<file path="config.mk">
export PLATFORM = asap7
export DESIGN_NAME = coef_stream_rom
export DESIGN_NICKNAME = d
export VERILOG_FILES = /design/src/rtl/cos_pkg.sv /design/src/rtl/coef_table.sv /design/src/rtl/coef_stream_rom.sv
export SDC_FILE = /design/constraint.sdc
export NUM_CORES = 1
export LEC_CHECK = 0
export BUFFER_PORTS_ARGS = -buffer_cell BUFx2_ASAP7_75t_R
export CAP_MARGIN = 30
export CORE_ASPECT_RATIO = 1.4
export CORE_MARGIN = 1
export CORE_UTILIZATION = 54
export CORNER = BC
export CTS_CLUSTER_DIAMETER = 5
export DETAILED_ROUTE_END_ITERATION = 8
export MAX_ROUTING_LAYER = M5
export PLACE_DENSITY = 0.79
export SLEW_MARGIN = 20
export SYNTH_ARGS = -nofsm -noshare
export SYNTH_HDL_FRONTEND = slang
export SYNTH_SLANG_ARGS = --single-unit
</file>
<file path="constraint.sdc">
# times in ps, capacitances in fF
create_clock -name clk -period 250 [get_ports clk]
set_input_delay 50 -clock clk [delete_from_list [all_inputs] [get_ports clk]]
set_output_delay 50 -clock clk [all_outputs]
set_load 3 [all_outputs]
</file>
<file path="src/rtl/cos_pkg.sv">
// rtl/cos_pkg.sv - shared constants, coefficient table and FSM state type for the cosine datapath
//
// Purpose: single source for the coefficient width/depth, the coefficient
//          contents and the streaming FSM state encoding.
// Ports:   none (package).
package cos_pkg;

  localparam int COEF_W     = 16;
  localparam int COEF_DEPTH = 8;

  // Signed fixed-point series coefficients, entry 0 first.
  localparam logic [COEF_W-1:0] COEF_TABLE [COEF_DEPTH] = '{
    16'hFC00,
    16'hFF55,
    16'h0400,
    16'hFFDB,
    16'h0011,
    16'hFFF0,
    16'h0007,
    16'hFFFD
  };

  typedef enum logic {
    IDLE   = 1'b0,
    STREAM = 1'b1
  } state_t;

endpackage

</file>
<file path="src/rtl/coef_table.sv">
// rtl/coef_table.sv - purely combinational indexed coefficient lookup
//
// Purpose: returns the coefficient for i_idx; any index outside the table
//          (or beyond the package contents) reads as zero.
// Ports:
//   i_idx   in  AW+1   lookup index (one extra bit so out-of-range is expressible)
//   o_data  out WIDTH  coefficient, zero when i_idx is out of range
module coef_table
  import cos_pkg::*;
#(
  parameter int WIDTH = 16,
  parameter int DEPTH = 8,
  parameter int AW    = 3
) (
  input  logic [AW:0]      i_idx,
  output logic [WIDTH-1:0] o_data
);

  // Only entries that exist both in this instance and in the package table.
  localparam int N_ENT = (DEPTH < COEF_DEPTH) ? DEPTH : COEF_DEPTH;

  always_comb begin
    o_data = '0;
    for (int i = 0; i < N_ENT; i++) begin
      if (i_idx == (AW+1)'(i)) begin
        o_data = WIDTH'($signed(COEF_TABLE[i]));
      end
    end
  end

endmodule

</file>
<file path="src/rtl/coef_stream_rom.sv">
// rtl/coef_stream_rom.sv - coefficient store streaming a contiguous run over valid/ready
//
// Purpose: on a valid start, streams entries base..base+len-1 one per cycle
//          with backpressure; malformed requests are rejected with an err pulse.
// Ports:
//   clk        in  1      clock, rising edge
//   rst        in  1      asynchronous active-high reset
//   start      in  1      request pulse, sampled only in IDLE
//   base       in  AW     first entry index
//   len        in  AW+1   entries to stream, 1..DEPTH
//   busy       out 1      high while streaming
//   out_valid  out 1      beat available
//   out_ready  in  1      consumer accepts beat
//   out_data   out WIDTH  coefficient at out_idx
//   out_idx    out AW     index of current beat
//   out_last   out 1      final beat of run
//   err        out 1      one-cycle pulse on rejected start
module coef_stream_rom
  import cos_pkg::*;
#(
  parameter int WIDTH = 16,
  parameter int DEPTH = 8
) (
  input  logic                       clk,
  input  logic                       rst,
  input  logic                       start,
  input  logic [$clog2(DEPTH)-1:0]   base,
  input  logic [$clog2(DEPTH):0]     len,
  output logic                       busy,
  output logic                       out_valid,
  input  logic                       out_ready,
  output logic [WIDTH-1:0]           out_data,
  output logic [$clog2(DEPTH)-1:0]   out_idx,
  output logic                       out_last,
  output logic                       err
);

  localparam int AW = $clog2(DEPTH);

  state_t            r_state;
  logic [AW-1:0]     r_idx;
  logic [AW:0]       r_rem;
  logic [WIDTH-1:0]  r_data;
  logic              r_valid;
  logic              r_last;
  logic              r_busy;
  logic              r_err;

  logic [AW+1:0]     w_sum;
  logic              w_req_bad;
  logic              w_handshake;
  logic [AW:0]       w_next_idx;
  logic [WIDTH-1:0]  w_lut_data;

  // Two extra bits so base+len never wraps before the compare.
  assign w_sum       = {2'b00, base} + {1'b0, len};
  assign w_req_bad   = (len == '0) || (w_sum > (AW+2)'(DEPTH));
  assign w_handshake = r_valid & out_ready;

  // The lookup follows the index that will be registered next: base when
  // launching a run, idx+1 when advancing within one.
  assign w_next_idx  = (r_state == IDLE) ? {1'b0, base}
                                         : ({1'b0, r_idx} + (AW+1)'(1));

  coef_table #(
    .WIDTH (WIDTH),
    .DEPTH (DEPTH),
    .AW    (AW)
  ) u_coef_table (
    .i_idx  (w_next_idx),
    .o_data (w_lut_data)
  );

  always_ff @(posedge clk or posedge rst) begin
    if (rst) begin
      r_state <= IDLE;
      r_idx   <= '0;
      r_rem   <= '0;
      r_data  <= '0;
      r_valid <= 1'b0;
      r_last  <= 1'b0;
      r_busy  <= 1'b0;
      r_err   <= 1'b0;
    end else begin
      r_err <= 1'b0;
      case (r_state)
        IDLE: begin
          if (start) begin
            if (w_req_bad) begin
              r_err <= 1'b1;
            end else begin
              r_state <= STREAM;
              r_idx   <= base;
              r_rem   <= len;
              r_data  <= w_lut_data;
              r_last  <= (len == (AW+1)'(1));
              r_valid <= 1'b1;
              r_busy  <= 1'b1;
            end
          end
        end
        STREAM: begin
          // start is deliberately ignored here: no queueing, no err.
          if (w_handshake) begin
            if (r_last) begin
              r_state <= IDLE;
              r_valid <= 1'b0;
              r_last  <= 1'b0;
              r_busy  <= 1'b0;
            end else begin
              r_idx  <= r_idx + AW'(1);
              r_rem  <= r_rem - (AW+1)'(1);
              r_data <= w_lut_data;
              r_last <= (r_rem == (AW+1)'(2));
            end
          end
        end
        default: r_state <= IDLE;
      endcase
    end
  end

  assign busy      = r_busy;
  assign out_valid = r_valid;
  assign out_data  = r_data;
  assign out_idx   = r_idx;
  assign out_last  = r_last;
  assign err       = r_err;

endmodule

</file>
==> metrics.txt, run 1 <==
Pint=0.000453 W; Placer Congestion=0.548; first-pass detailed-route iteration total=2; max_cap viols=0; GRT Overall Usage=0.0937; Final Hold Vio Count=0; DR vias/cell=6.04; syn_area_per_cell=0.130 sq um; synth-to-layout area growth=21.6%; Slew headroom=0.609; run status=finished, final reports clean; M4 wire length=30 microns; max layer used=M5; full die area=64.2 sq um; Ports=34; switching power=0.000350 W; Register-to-Register Path Depth=5; Yosys cell types=29; Leakage=11.0 nW; Placed Instances=240; Critical path origin=r_state; Max Clock Freq=4620 MHz; overall power=0.000803 W; antenna cells=0; Post-Syn Area=19.4 sq um; Synth Register Bits=20; first-pass GRT wire length=589 microns; HP Class=in -> reg; critical path data arrival time=238 ps; cell with the most instances after synthesis=INVx1; worst reg2reg setup slack=34 ps; Worst Setup Start Kind=flip-flop; Worst EP required=271 ps; final period utilization=0.865; Gate power share=0.584; total core area=33.9 sq um; vias in the first global route=1325; Seq pwr share=0.327; Slew @ Worst Pin=125 ps; Peak VDD IR=0.00937 V; clk slew on worst S/H paths=25 ps; area leader, netlist=DFFASRHQNx1; clk root buf=BUFx2; buffers added on ports=33; max-slew violations=0; Max FO, Critical Path=20; post-route minimum period=216 ps; RSZ-0062 raised after global routing=no; Final nets=206; critical path class=reg -> reg; M2 wire length=127 microns; post-synth top area share=0.391; pin count of the biggest net entering global routing=21; Mapped Cells=149; clock skew=2.43 ps; Post-CTS Hold Buffers=0; vias=1473; async set-reset flop share out of synthesis=1.00; DRT iter0 DRCs=19; Final HPWL DP=300 microns; pwr dens=34000 nW/um^2; Min-Delay Endpoint=err; drt wl/cell=1.50 microns; final wirelength=366 microns; clock group share of total power=0.089; HP Start=start; Seq/Total Area, Yosys=0.391; clock sink total=20; Placement Rows=25; ANT nets after route=0; worst hold path stage count=2; reg2reg start=r_state; yosys warns=1; share of cells above drive strength 1=0.345; Clock Tree Buf Depth=2; final core occ=0.696; switching share of power=0.436; CTS tree=built; worst flop-to-flop path endpoint=out_data[0]; grt ovf=0; CTS Buf Count=3; Setup violations, final=0; Vert. Die Dim=9.09 microns; Clock Latency Late Sink=34 ps; wire length on M3=194 microns; top cells by area in the synthesized netlist=DFFASRHQNx1, OAI21x1, INVx1; Primary FF master, synth=DFFASRHQNx1; Hold WS=24.1 ps; setup_tns=0 ps; final non-filler cell total=244; top cell types by occurrence after synthesis=INVx1, DFFASRHQNx1, BUFx2; # H-tree levels=1; CP endpoint kind=flip-flop; Die X=7.07 microns; number of remaining DRC errors=0; initial core utilization=0.572; Setup Fix Bufs, Post-CTS=0; CTS resizes=0
==> critical path, cell delays in order, from the launching register on <==
cell	delay (ps)
DFFASRHQNx1	66
INVx1	28
OR5x1	38
BUFx3	28
AO222x2	35
OAI21x1	6
==> metal layers <==
layer / up-vias / track usage
M4: 16 / 0.0169
M3: 93 / 0.158
M2: 792 / 0.148
M7: - / -
M1: 572 / -
M5: 0 / 0.0255
M6: 0 / -
==> flip-flops by register name, indices dropped and copies added, names as in the netlist <==
| signal | cells |
|---|---|
| out_last | 1 |
| err | 1 |
| r_state | 1 |
| out_data | 10 |
| busy | 1 |
| out_idx | 2 |
| r_rem | 4 |
==> per-stage QoR <==
step	instance area, sq um	setup slack, ps
4_1_cts	23.6	36.7
3_5_place_dp	23.2	7.16
2_1_floorplan	20.2	26.0
5_1_grt	23.6	29.5
6_report	23.6	33.8
3_3_place_gp	23.2	10.3
==> power by group through the flow <==
| stage | logic, W | registers [W] | clock network [W] |
|---|---|---|---|
| after floorplan | 0.000393 | 0.000254 | 0 |
| after global placement | 0.000463 | 0.000265 | 0 |
| after detailed placement | 0.000469 | 0.000267 | 0 |
| after CTS | 0.000470 | 0.000262 | 0.0000719 |
| after global routing | 0.000488 | 0.000267 | 0.0000747 |
| final | 0.000469 | 0.000263 | 0.0000715 |
==> worst max-delay path by stage <==
stage                        to  cells after the start  slack, ps
floorplan              out_last                      7         26
global placement       r_rem[3]                      7         10
detailed placement     r_rem[3]                      7          7
CTS                 out_data[0]                      5         37
global route        out_data[4]                      5         29
finish              out_data[0]                      5         34
==> area by class of cell <==
type                    instances  area, sq um
fillers                       188         10.3
tie cells                      20        0.875
inverters                      26         1.14
well taps                      50         1.46
repair buffers                 39         2.99
flip-flops and latches         20         7.58
clock buffers                   4        0.394
multi-input cells              85         9.16
==> logic make-up (layout without fill, tap and decap cells) <==
logic type             count (synthesis)  after routing  synth area share
AND/OR/NAND/NOR                       36             36             0.165
XOR/XNOR                               2              2            0.0165
other                                  1             20           0.00225
flip-flops                            20             20             0.391
AO/OA/AOI/OAI                         47             47             0.290
buffers and inverters                 43             69             0.135
==> layout by cell type, fill, tap and decap left out, types with 6 or more instances in the layout <==
master / n
BUFx2: 36
INVx1: 26
DFFASRHQNx1: 20
TIEHIx1: 20
OAI21x1: 11
AND3x1: 11
NAND2x1: 9
OA21x2: 8
OR3x1: 6
AO221x1: 6
AO21x1: 6
(Power assumes the default switching activity.)
==> inputs of run 2 (changes only) <==
--- a/config.mk
+++ b/config.mk
@@ -7,13 +7,14 @@
 export LEC_CHECK = 0
 export BUFFER_PORTS_ARGS = -buffer_cell BUFx2_ASAP7_75t_R
 export CAP_MARGIN = 30
+export CELL_PAD_IN_SITES_DETAIL_PLACEMENT = 0
+export CELL_PAD_IN_SITES_GLOBAL_PLACEMENT = 1
 export CORE_ASPECT_RATIO = 1.4
 export CORE_MARGIN = 1
-export CORE_UTILIZATION = 54
+export CORE_UTILIZATION = 42
 export CORNER = BC
 export CTS_CLUSTER_DIAMETER = 5
 export DETAILED_ROUTE_END_ITERATION = 8
-export MAX_ROUTING_LAYER = M5
 export PLACE_DENSITY = 0.79
 export SLEW_MARGIN = 20
 export SYNTH_ARGS = -nofsm -noshare
==> metrics.txt, run 2 (synthesized netlist as in run 1, its figures left out) <==
run status=finished, final reports clean (unchanged); Placer Congestion=0.496 (was 0.548); Crit path buffers/inverters=2 (unchanged); Critical path origin=len[3] (was r_state); Peak VDD IR=0.00920 V (was 0.00937 V); CTS Buf Count=3 (unchanged); final period utilization=0.809 (was 0.865); Final HPWL DP=304 microns (was 300 microns); CTS tree=built (unchanged); Seq pwr share=0.325 (was 0.327); Hold WS=22.6 ps (was 24.1 ps); clock skew=3.15 ps (was 2.43 ps); clock group share of total power=0.074 (was 0.089); grt ovf=0 (unchanged); Top Family by Delay on Critical Path=compound AO/OA/AOI/OAI gates (was flip-flops); crit path max-delay cell type=OR5x1 (was DFFASRHQNx1); share of cells above drive strength 1=0.349 (was 0.345); buffers added on ports=33 (unchanged); first-pass detailed-route iteration total=3 (was 2); switching share of power=0.442 (was 0.436); PnR worst setup slack=47.6 ps (was 33.8 ps); drt wl/cell=1.46 microns (was 1.50 microns); critical path data arrival time=223 ps (was 238 ps); FILL cells=276 (was 188); # H-tree levels=1 (unchanged); clk root buf=BUFx2 (unchanged); reg2reg start=r_state (unchanged); CP peak stage delay=39 ps (was 66 ps); Slew @ Worst Pin=124 ps (was 125 ps); RSZ-0062 raised after global routing=no (unchanged); vias=1440 (was 1473); DR vias/cell=5.69 (was 6.04); Final nets=207 (was 206); clock sink total=20 (unchanged); DRT iter0 DRCs=44 (was 19); Reg area=7.58 sq um (unchanged); Leakage=11.1 nW (was 11.0 nW); Gate power share=0.601 (was 0.584); switching power=0.000349 W (was 0.000350 W); Slew headroom=0.611 (was 0.609); critical path cell sequence=BUFx2 > AO221x1 > OA211x2 > OR5x1 > BUFx6f > AO222x2 > OAI21x1 (was INVx1 > OR5x1 > BUFx3 > AO222x2 > OAI21x1); pwr dens=33100 nW/um^2 (was 34000 nW/um^2); Ports=34 (unchanged); Post-CTS Hold Buffers=0 (unchanged); HP Class=in -> reg (unchanged); post-route minimum period=202 ps (was 216 ps); max_cap viols=0 (unchanged); commonest non-fill, non-tap cells in the layout=BUFx2, INVx1, DFFASRHQNx1, TIEHIx1 (unchanged); number of remaining DRC errors=0 (unchanged); total core area=44.4 sq um (was 33.9 sq um); ANT nets after route=0 (unchanged); first-pass GRT wire length=611 microns (was 589 microns); CTS resizes=0 (unchanged); dpl ws=9.46 ps (was 7.16 ps); clk slew on worst S/H paths=27 ps (was 25 ps); commonest non-fill, non-tap cell in the layout=BUFx2 (unchanged); initial core utilization=0.437 (was 0.572); Final Hold Vio Count=0 (unchanged); synth-to-layout area growth=23.0% (was 21.6%); Setup Fix Bufs, Post-CTS=0 (unchanged); final core occ=0.538 (was 0.696); overall power=0.000790 W (was 0.000803 W); Setup violations, final=0 (unchanged); final wirelength=370 microns (was 366 microns); full die area=77.8 sq um (was 64.2 sq um); Worst Setup Start Kind=primary input (was flip-flop); Worst EP required=271 ps (about the same); Max Clock Freq=4940 MHz (was 4620 MHz); Clock Tree Buf Depth=2 (unchanged); Clock Latency Late Sink=35 ps (was 34 ps); critical path class=in -> reg (was reg -> reg); Die X=7.74 microns (was 7.07 microns); max-slew violations=0 (unchanged); Vert. Die Dim=10.0 microns (was 9.09 microns); CP endpoint kind=flip-flop (unchanged); Max FO, Critical Path=20 (unchanged); GRT Overall Usage=0.0607 (was 0.0937); antenna cells=0 (unchanged); area of the multi-input gates=9.16 sq um (unchanged); HP Start=start (unchanged); vias in the first global route=1369 (was 1325); Placement Rows=29 (was 25); pin count of the biggest net entering global routing=21 (unchanged); Pint=0.000441 W (was 0.000453 W); setup_tns=0 ps (unchanged); number of flip-flops in the largest register=10 (unchanged)
==> run 2: cell types whose count changed in the layout (fill, tap and decap cells not counted), sizes merged <==
cell / previous run / this run
INV: 26 / 27
==> run 2: worst reg2reg max path, delay by kind of cell (launching register included) <==
family / cells / stage delay, ps
buffers and inverters: 2 / 49
AND/OR/NAND/NOR: 1 / 37
flip-flops: 1 / 51
AO/OA/AOI/OAI: 2 / 41
==> run 2: stage by stage <==
step	instances	instance area, sq um
finish	253	23.9
global route	253	23.9
CTS	253	23.9
detailed placement	249	23.6
global placement	249	23.6
floorplan	168	20.2
==> run 2: layout make-up <==
cell class,count,area share
clock buffers,3,0.00916
clock inverters,1,0.00305
inverters,26,0.0476
multi-input cells,85,0.384
flip-flops and latches,20,0.318
well taps,58,0.0709
tie cells,20,0.0367
repair buffers,40,0.131
==> run 2: layer usage <==
layer / part of all wire / global-route usage / routed length, microns / up-vias
M1: - / - / - / 574
M2: 0.35 / 0.127 / 130 / 764
M3: 0.51 / 0.121 / 188 / 78
M4: 0.084 / 0.0199 / 31 / 24
M5: 0.051 / 0.0279 / 19 / 0
M6: 0 / 0 / 0 / 0
M7: 0 / 0 / 0 / -
==> run 2: power by group through the flow <==
| stage | registers (W) | logic (W) | clock network (W) |
|---|---|---|---|
| after floorplan | 0.000254 | 0.000393 | 0 |
| after global placement | 0.000261 | 0.000477 | 0 |
| after detailed placement | 0.000262 | 0.000479 | 0 |
| after CTS | 0.000258 | 0.000479 | 0.0000602 |
| after global routing | 0.000262 | 0.000498 | 0.0000622 |
| final | 0.000257 | 0.000475 | 0.0000583 |
==> run 2: path summary, 6_finish.rpt <==
kind                               end  slack, ps  depth (start not counted)
max in group asynchronous   out_idx[1]        187                          2
max                        out_data[4]         48                          7
min                                err         23                          2
min reg2reg                out_data[0]         38                          1
min in group asynchronous     r_rem[1]         41                          2
max reg2reg                out_data[4]         59                          5
==> inputs of run 3 (changes only) <==
--- a/config.mk
+++ b/config.mk
@@ -5,17 +5,18 @@
 export SDC_FILE = /design/constraint.sdc
 export NUM_CORES = 1
 export LEC_CHECK = 0
+export ABC_AREA = 1
 export BUFFER_PORTS_ARGS = -buffer_cell BUFx2_ASAP7_75t_R
 export CAP_MARGIN = 30
 export CELL_PAD_IN_SITES_DETAIL_PLACEMENT = 0
 export CELL_PAD_IN_SITES_GLOBAL_PLACEMENT = 1
 export CORE_ASPECT_RATIO = 1.4
 export CORE_MARGIN = 1
-export CORE_UTILIZATION = 42
+export CORE_UTILIZATION = 40
 export CORNER = BC
 export CTS_CLUSTER_DIAMETER = 5
 export DETAILED_ROUTE_END_ITERATION = 8
-export PLACE_DENSITY = 0.79
+export PLACE_DENSITY = 0.77
 export SLEW_MARGIN = 20
 export SYNTH_ARGS = -nofsm -noshare
 export SYNTH_HDL_FRONTEND = slang
==> constraint.sdc (replaced) <==
# times in ps, capacitances in fF
create_clock -name clk -period 180 [get_ports clk]
set_input_delay 36 -clock clk [delete_from_list [all_inputs] [get_ports clk]]
set_output_delay 36 -clock clk [all_outputs]
set_load 3 [all_outputs]
==> metrics.txt, run 3 <==
syn_area_per_cell=0.128 sq um (was 0.130 sq um); Worst EP required=202 ps (was 271 ps); GRT Overall Usage=0.0609 (was 0.0607); DR vias/cell=5.08 (was 5.69); # H-tree levels=1 (unchanged); CTS Buf Count=3 (unchanged); xor/xnor cell area share of the yosys netlist=0.0198 (was 0.0165); async set-reset flop share out of synthesis=1.00 (unchanged); grt ovf=0 (unchanged); synth-to-layout area growth=34.6% (was 23.0%); Max FO, Critical Path=5 (was 20); first-pass detailed-route iteration total=3 (unchanged); switching share of power=0.500 (was 0.442); cell with the most instances after synthesis=INVx1 (unchanged); Final nets=279 (was 207); pin count of the biggest net entering global routing=21 (unchanged); full die area=96.2 sq um (was 77.8 sq um); max_cap viols=0 (unchanged); Setup violations, final=0 (unchanged); Worst Setup Start Kind=flip-flop (was primary input); Post-CTS Hold Buffers=0 (unchanged); Placer Congestion=0.520 (was 0.496); Clock Latency Late Sink=34 ps (was 35 ps); Slew headroom=0.592 (was 0.611); drt wl/cell=1.33 microns (was 1.46 microns); commonest non-fill, non-tap cells in the layout=BUFx2, NAND2x2, BUFx3 (was BUFx2, INVx1, DFFASRHQNx1, TIEHIx1); total core area=58.2 sq um (was 44.4 sq um); main combinational cell family by area after synthesis=simple AND/OR/NAND/NOR gates (was compound AO/OA/AOI/OAI gates); Seq pwr share=0.180 (was 0.325); clk slew on worst S/H paths=25 ps (was 27 ps); Peak VDD IR=0.0100 V (was 0.00920 V); reg2reg start=r_state (unchanged); Ports=34 (unchanged); DRT iter0 DRCs=9 (was 44); CP endpoint kind=flip-flop (unchanged); Synth Register Bits=20 (unchanged); critical path data arrival time=201 ps (was 223 ps); Leakage=18.6 nW (was 11.1 nW); Finished Cell Area=32.6 sq um (was 23.9 sq um); Gate power share=0.778 (was 0.601); first-pass GRT wire length=756 microns (was 611 microns); worst reg2reg setup slack=1 ps (was 59 ps); clock group share of total power=0.043 (was 0.074); commonest non-fill, non-tap cell in the layout=BUFx2 (unchanged); top cell types by occurrence after synthesis=INVx1, NAND2x2, OAI21x1 (was INVx1, DFFASRHQNx1, BUFx2); number of flip-flops in the largest register=10 (unchanged); Die X=8.58 microns (was 7.74 microns); switching power=0.000857 W (was 0.000349 W); Slew @ Worst Pin=130 ps (was 124 ps); run status=finished, final reports clean (unchanged); Vert. Die Dim=11.2 microns (was 10.0 microns); area post-placement=30.6 sq um (was 23.6 sq um); area share of fa/ha/maj cells after synthesis=0 (unchanged); Yosys cell types=28 (was 29); area leader, netlist=DFFASRHQNx1 (unchanged); ANT nets after route=0 (unchanged); clock sink total=20 (unchanged); critical path class=reg -> reg (was in -> reg); final period utilization=0.993; number of remaining DRC errors=0 (unchanged); post-synthesis simple-gate area fraction=0.343 (was 0.165); Mapped Cells=190 (was 149); Post-Syn Area=24.2 sq um (was 19.4 sq um); post-synth top area share=0.313 (was 0.391); worst setup path endpoint=out_data[2] (was out_data[4]); Seq/Total Area, Yosys=0.313 (was 0.391); initial core utilization=0.416 (was 0.437); yosys warns=1 (unchanged); final wirelength=441 microns (was 370 microns); pwr dens=52500 nW/um^2 (was 33100 nW/um^2); RSZ-0062 raised after global routing=yes (was no); Pint=0.000856 W (was 0.000441 W); share of cells above drive strength 1=0.511 (was 0.349); Placement Rows=33 (was 29); Primary FF master, synth=DFFASRHQNx1 (unchanged); top cells by area in the synthesized netlist=DFFASRHQNx1, NAND2x2, OAI21x1 (was DFFASRHQNx1, OAI21x1, INVx1); Placed Instances=319 (was 249); buffers added on ports=33 (unchanged); max-slew violations=0 (unchanged); worst flop-to-flop path endpoint=out_data[2] (was out_data[4]); CTS tree=built (unchanged); clock skew=2.56 ps (was 3.15 ps); overall power=0.00171 W (was 0.000790 W); complex-gate fraction of the synthesized area=0.195 (was 0.290); vias in the first global route=1720 (was 1369); antenna cells=0 (unchanged); Critical path origin=r_state (was len[3]); vias=1687 (was 1440); clk root buf=BUFx2 (unchanged); final non-filler cell total=332 (was 253); Clock Tree Buf Depth=2 (unchanged); Final HPWL DP=353 microns (was 304 microns); setup_tns=0 ps (unchanged); post-route minimum period=179 ps; HP Class=in -> reg (unchanged); Final Hold Vio Count=0 (unchanged); Max Clock Freq=5590 MHz; Register-to-Register Path Depth=8 (was 5)
==> run 3: how the worst min path moves through the flow <==
stage / startpoint / endpoint / slack (ps) / depth (start not counted)
after floorplan: start / err / 36 / 1
after global placement: out_data[7] / out_data[7] / 45 / 3
after detailed placement: out_data[7] / out_data[7] / 45 / 3
after CTS: start / err / 15 / 2
after global routing: start / err / 15 / 2
final: start / err / 16 / 2
==> run 3: final cells by class <==
cell class / count / area (sq um)
Clock buffer: 3 / 0.219
Tap cell: 66 / 1.92
Fill cell: 366 / 25.6
Multi-Input combinational cell: 120 / 14.4
Inverter: 34 / 1.74
Timing Repair Buffer: 69 / 5.93
Sequential cell: 20 / 7.58
Tie cell: 20 / 0.875
==> run 3: kinds of logic after synthesis <==
family                 after synthesis
AO/OA/AOI/OAI                       42
XOR/XNOR                             3
buffers and inverters               49
flip-flops                          20
other                                1
AND/OR/NAND/NOR                     75
==> run 3: through the flow <==
step | hold slack [ps] | setup WS (ps) | util
after floorplan | 35.9 | -11.8 | -
after CTS | 15.0 | -1.02 | 0.544
after global placement | 45.1 | -5.03 | 0.526
final | 16.1 | 1.17 | 0.560
after detailed placement | 45.0 | -5.07 | 0.526
after global routing | 15.0 | -4.64 | 0.560
==> run 3: what timing repair did <==
action	CTS	global route
endpoints found under the setup margin	16	16
pin swaps	6	14
resized for setup	7	13
gates cloned	1	0
setup buffers	4	5
==> run 3: critical path, stage by stage (launching register included) <==
cell and delay (ps):
DFFASRHQNx1 57, BUFx3 21, AND2x4 14, AOI21x1 15, BUFx6f 18, NAND2x2 9, OAI21x1 14, NAND2x2 9
NAND2x2 7
==> run 3: per-layer routing <==
| layer | GRT usage | share of wire | vias up | wire length (microns) |
|---|---|---|---|---|
| M1 | - | - | 704 | - |
| M2 | 0.122 | 0.36 | 901 | 157 |
| M3 | 0.137 | 0.54 | 58 | 239 |
| M4 | 0.00917 | 0.048 | 24 | 21 |
| M5 | 0.0260 | 0.052 | 0 | 23 |
| M6 | 0 | 0 | 0 | 0 |
| M7 | 0 | 0 | - | 0 |
==> run 3: power groups by stage <==
stage | registers, W | clock network (W) | logic (W)
2_1_floorplan | 0.000316 | 0 | 0.000984
3_3_place_gp | 0.000315 | 0 | 0.00119
3_5_place_dp | 0.000315 | 0 | 0.00120
4_1_cts | 0.000309 | 0.0000754 | 0.00127
5_1_grt | 0.000312 | 0.0000798 | 0.00139
6_report | 0.000308 | 0.0000734 | 0.00133
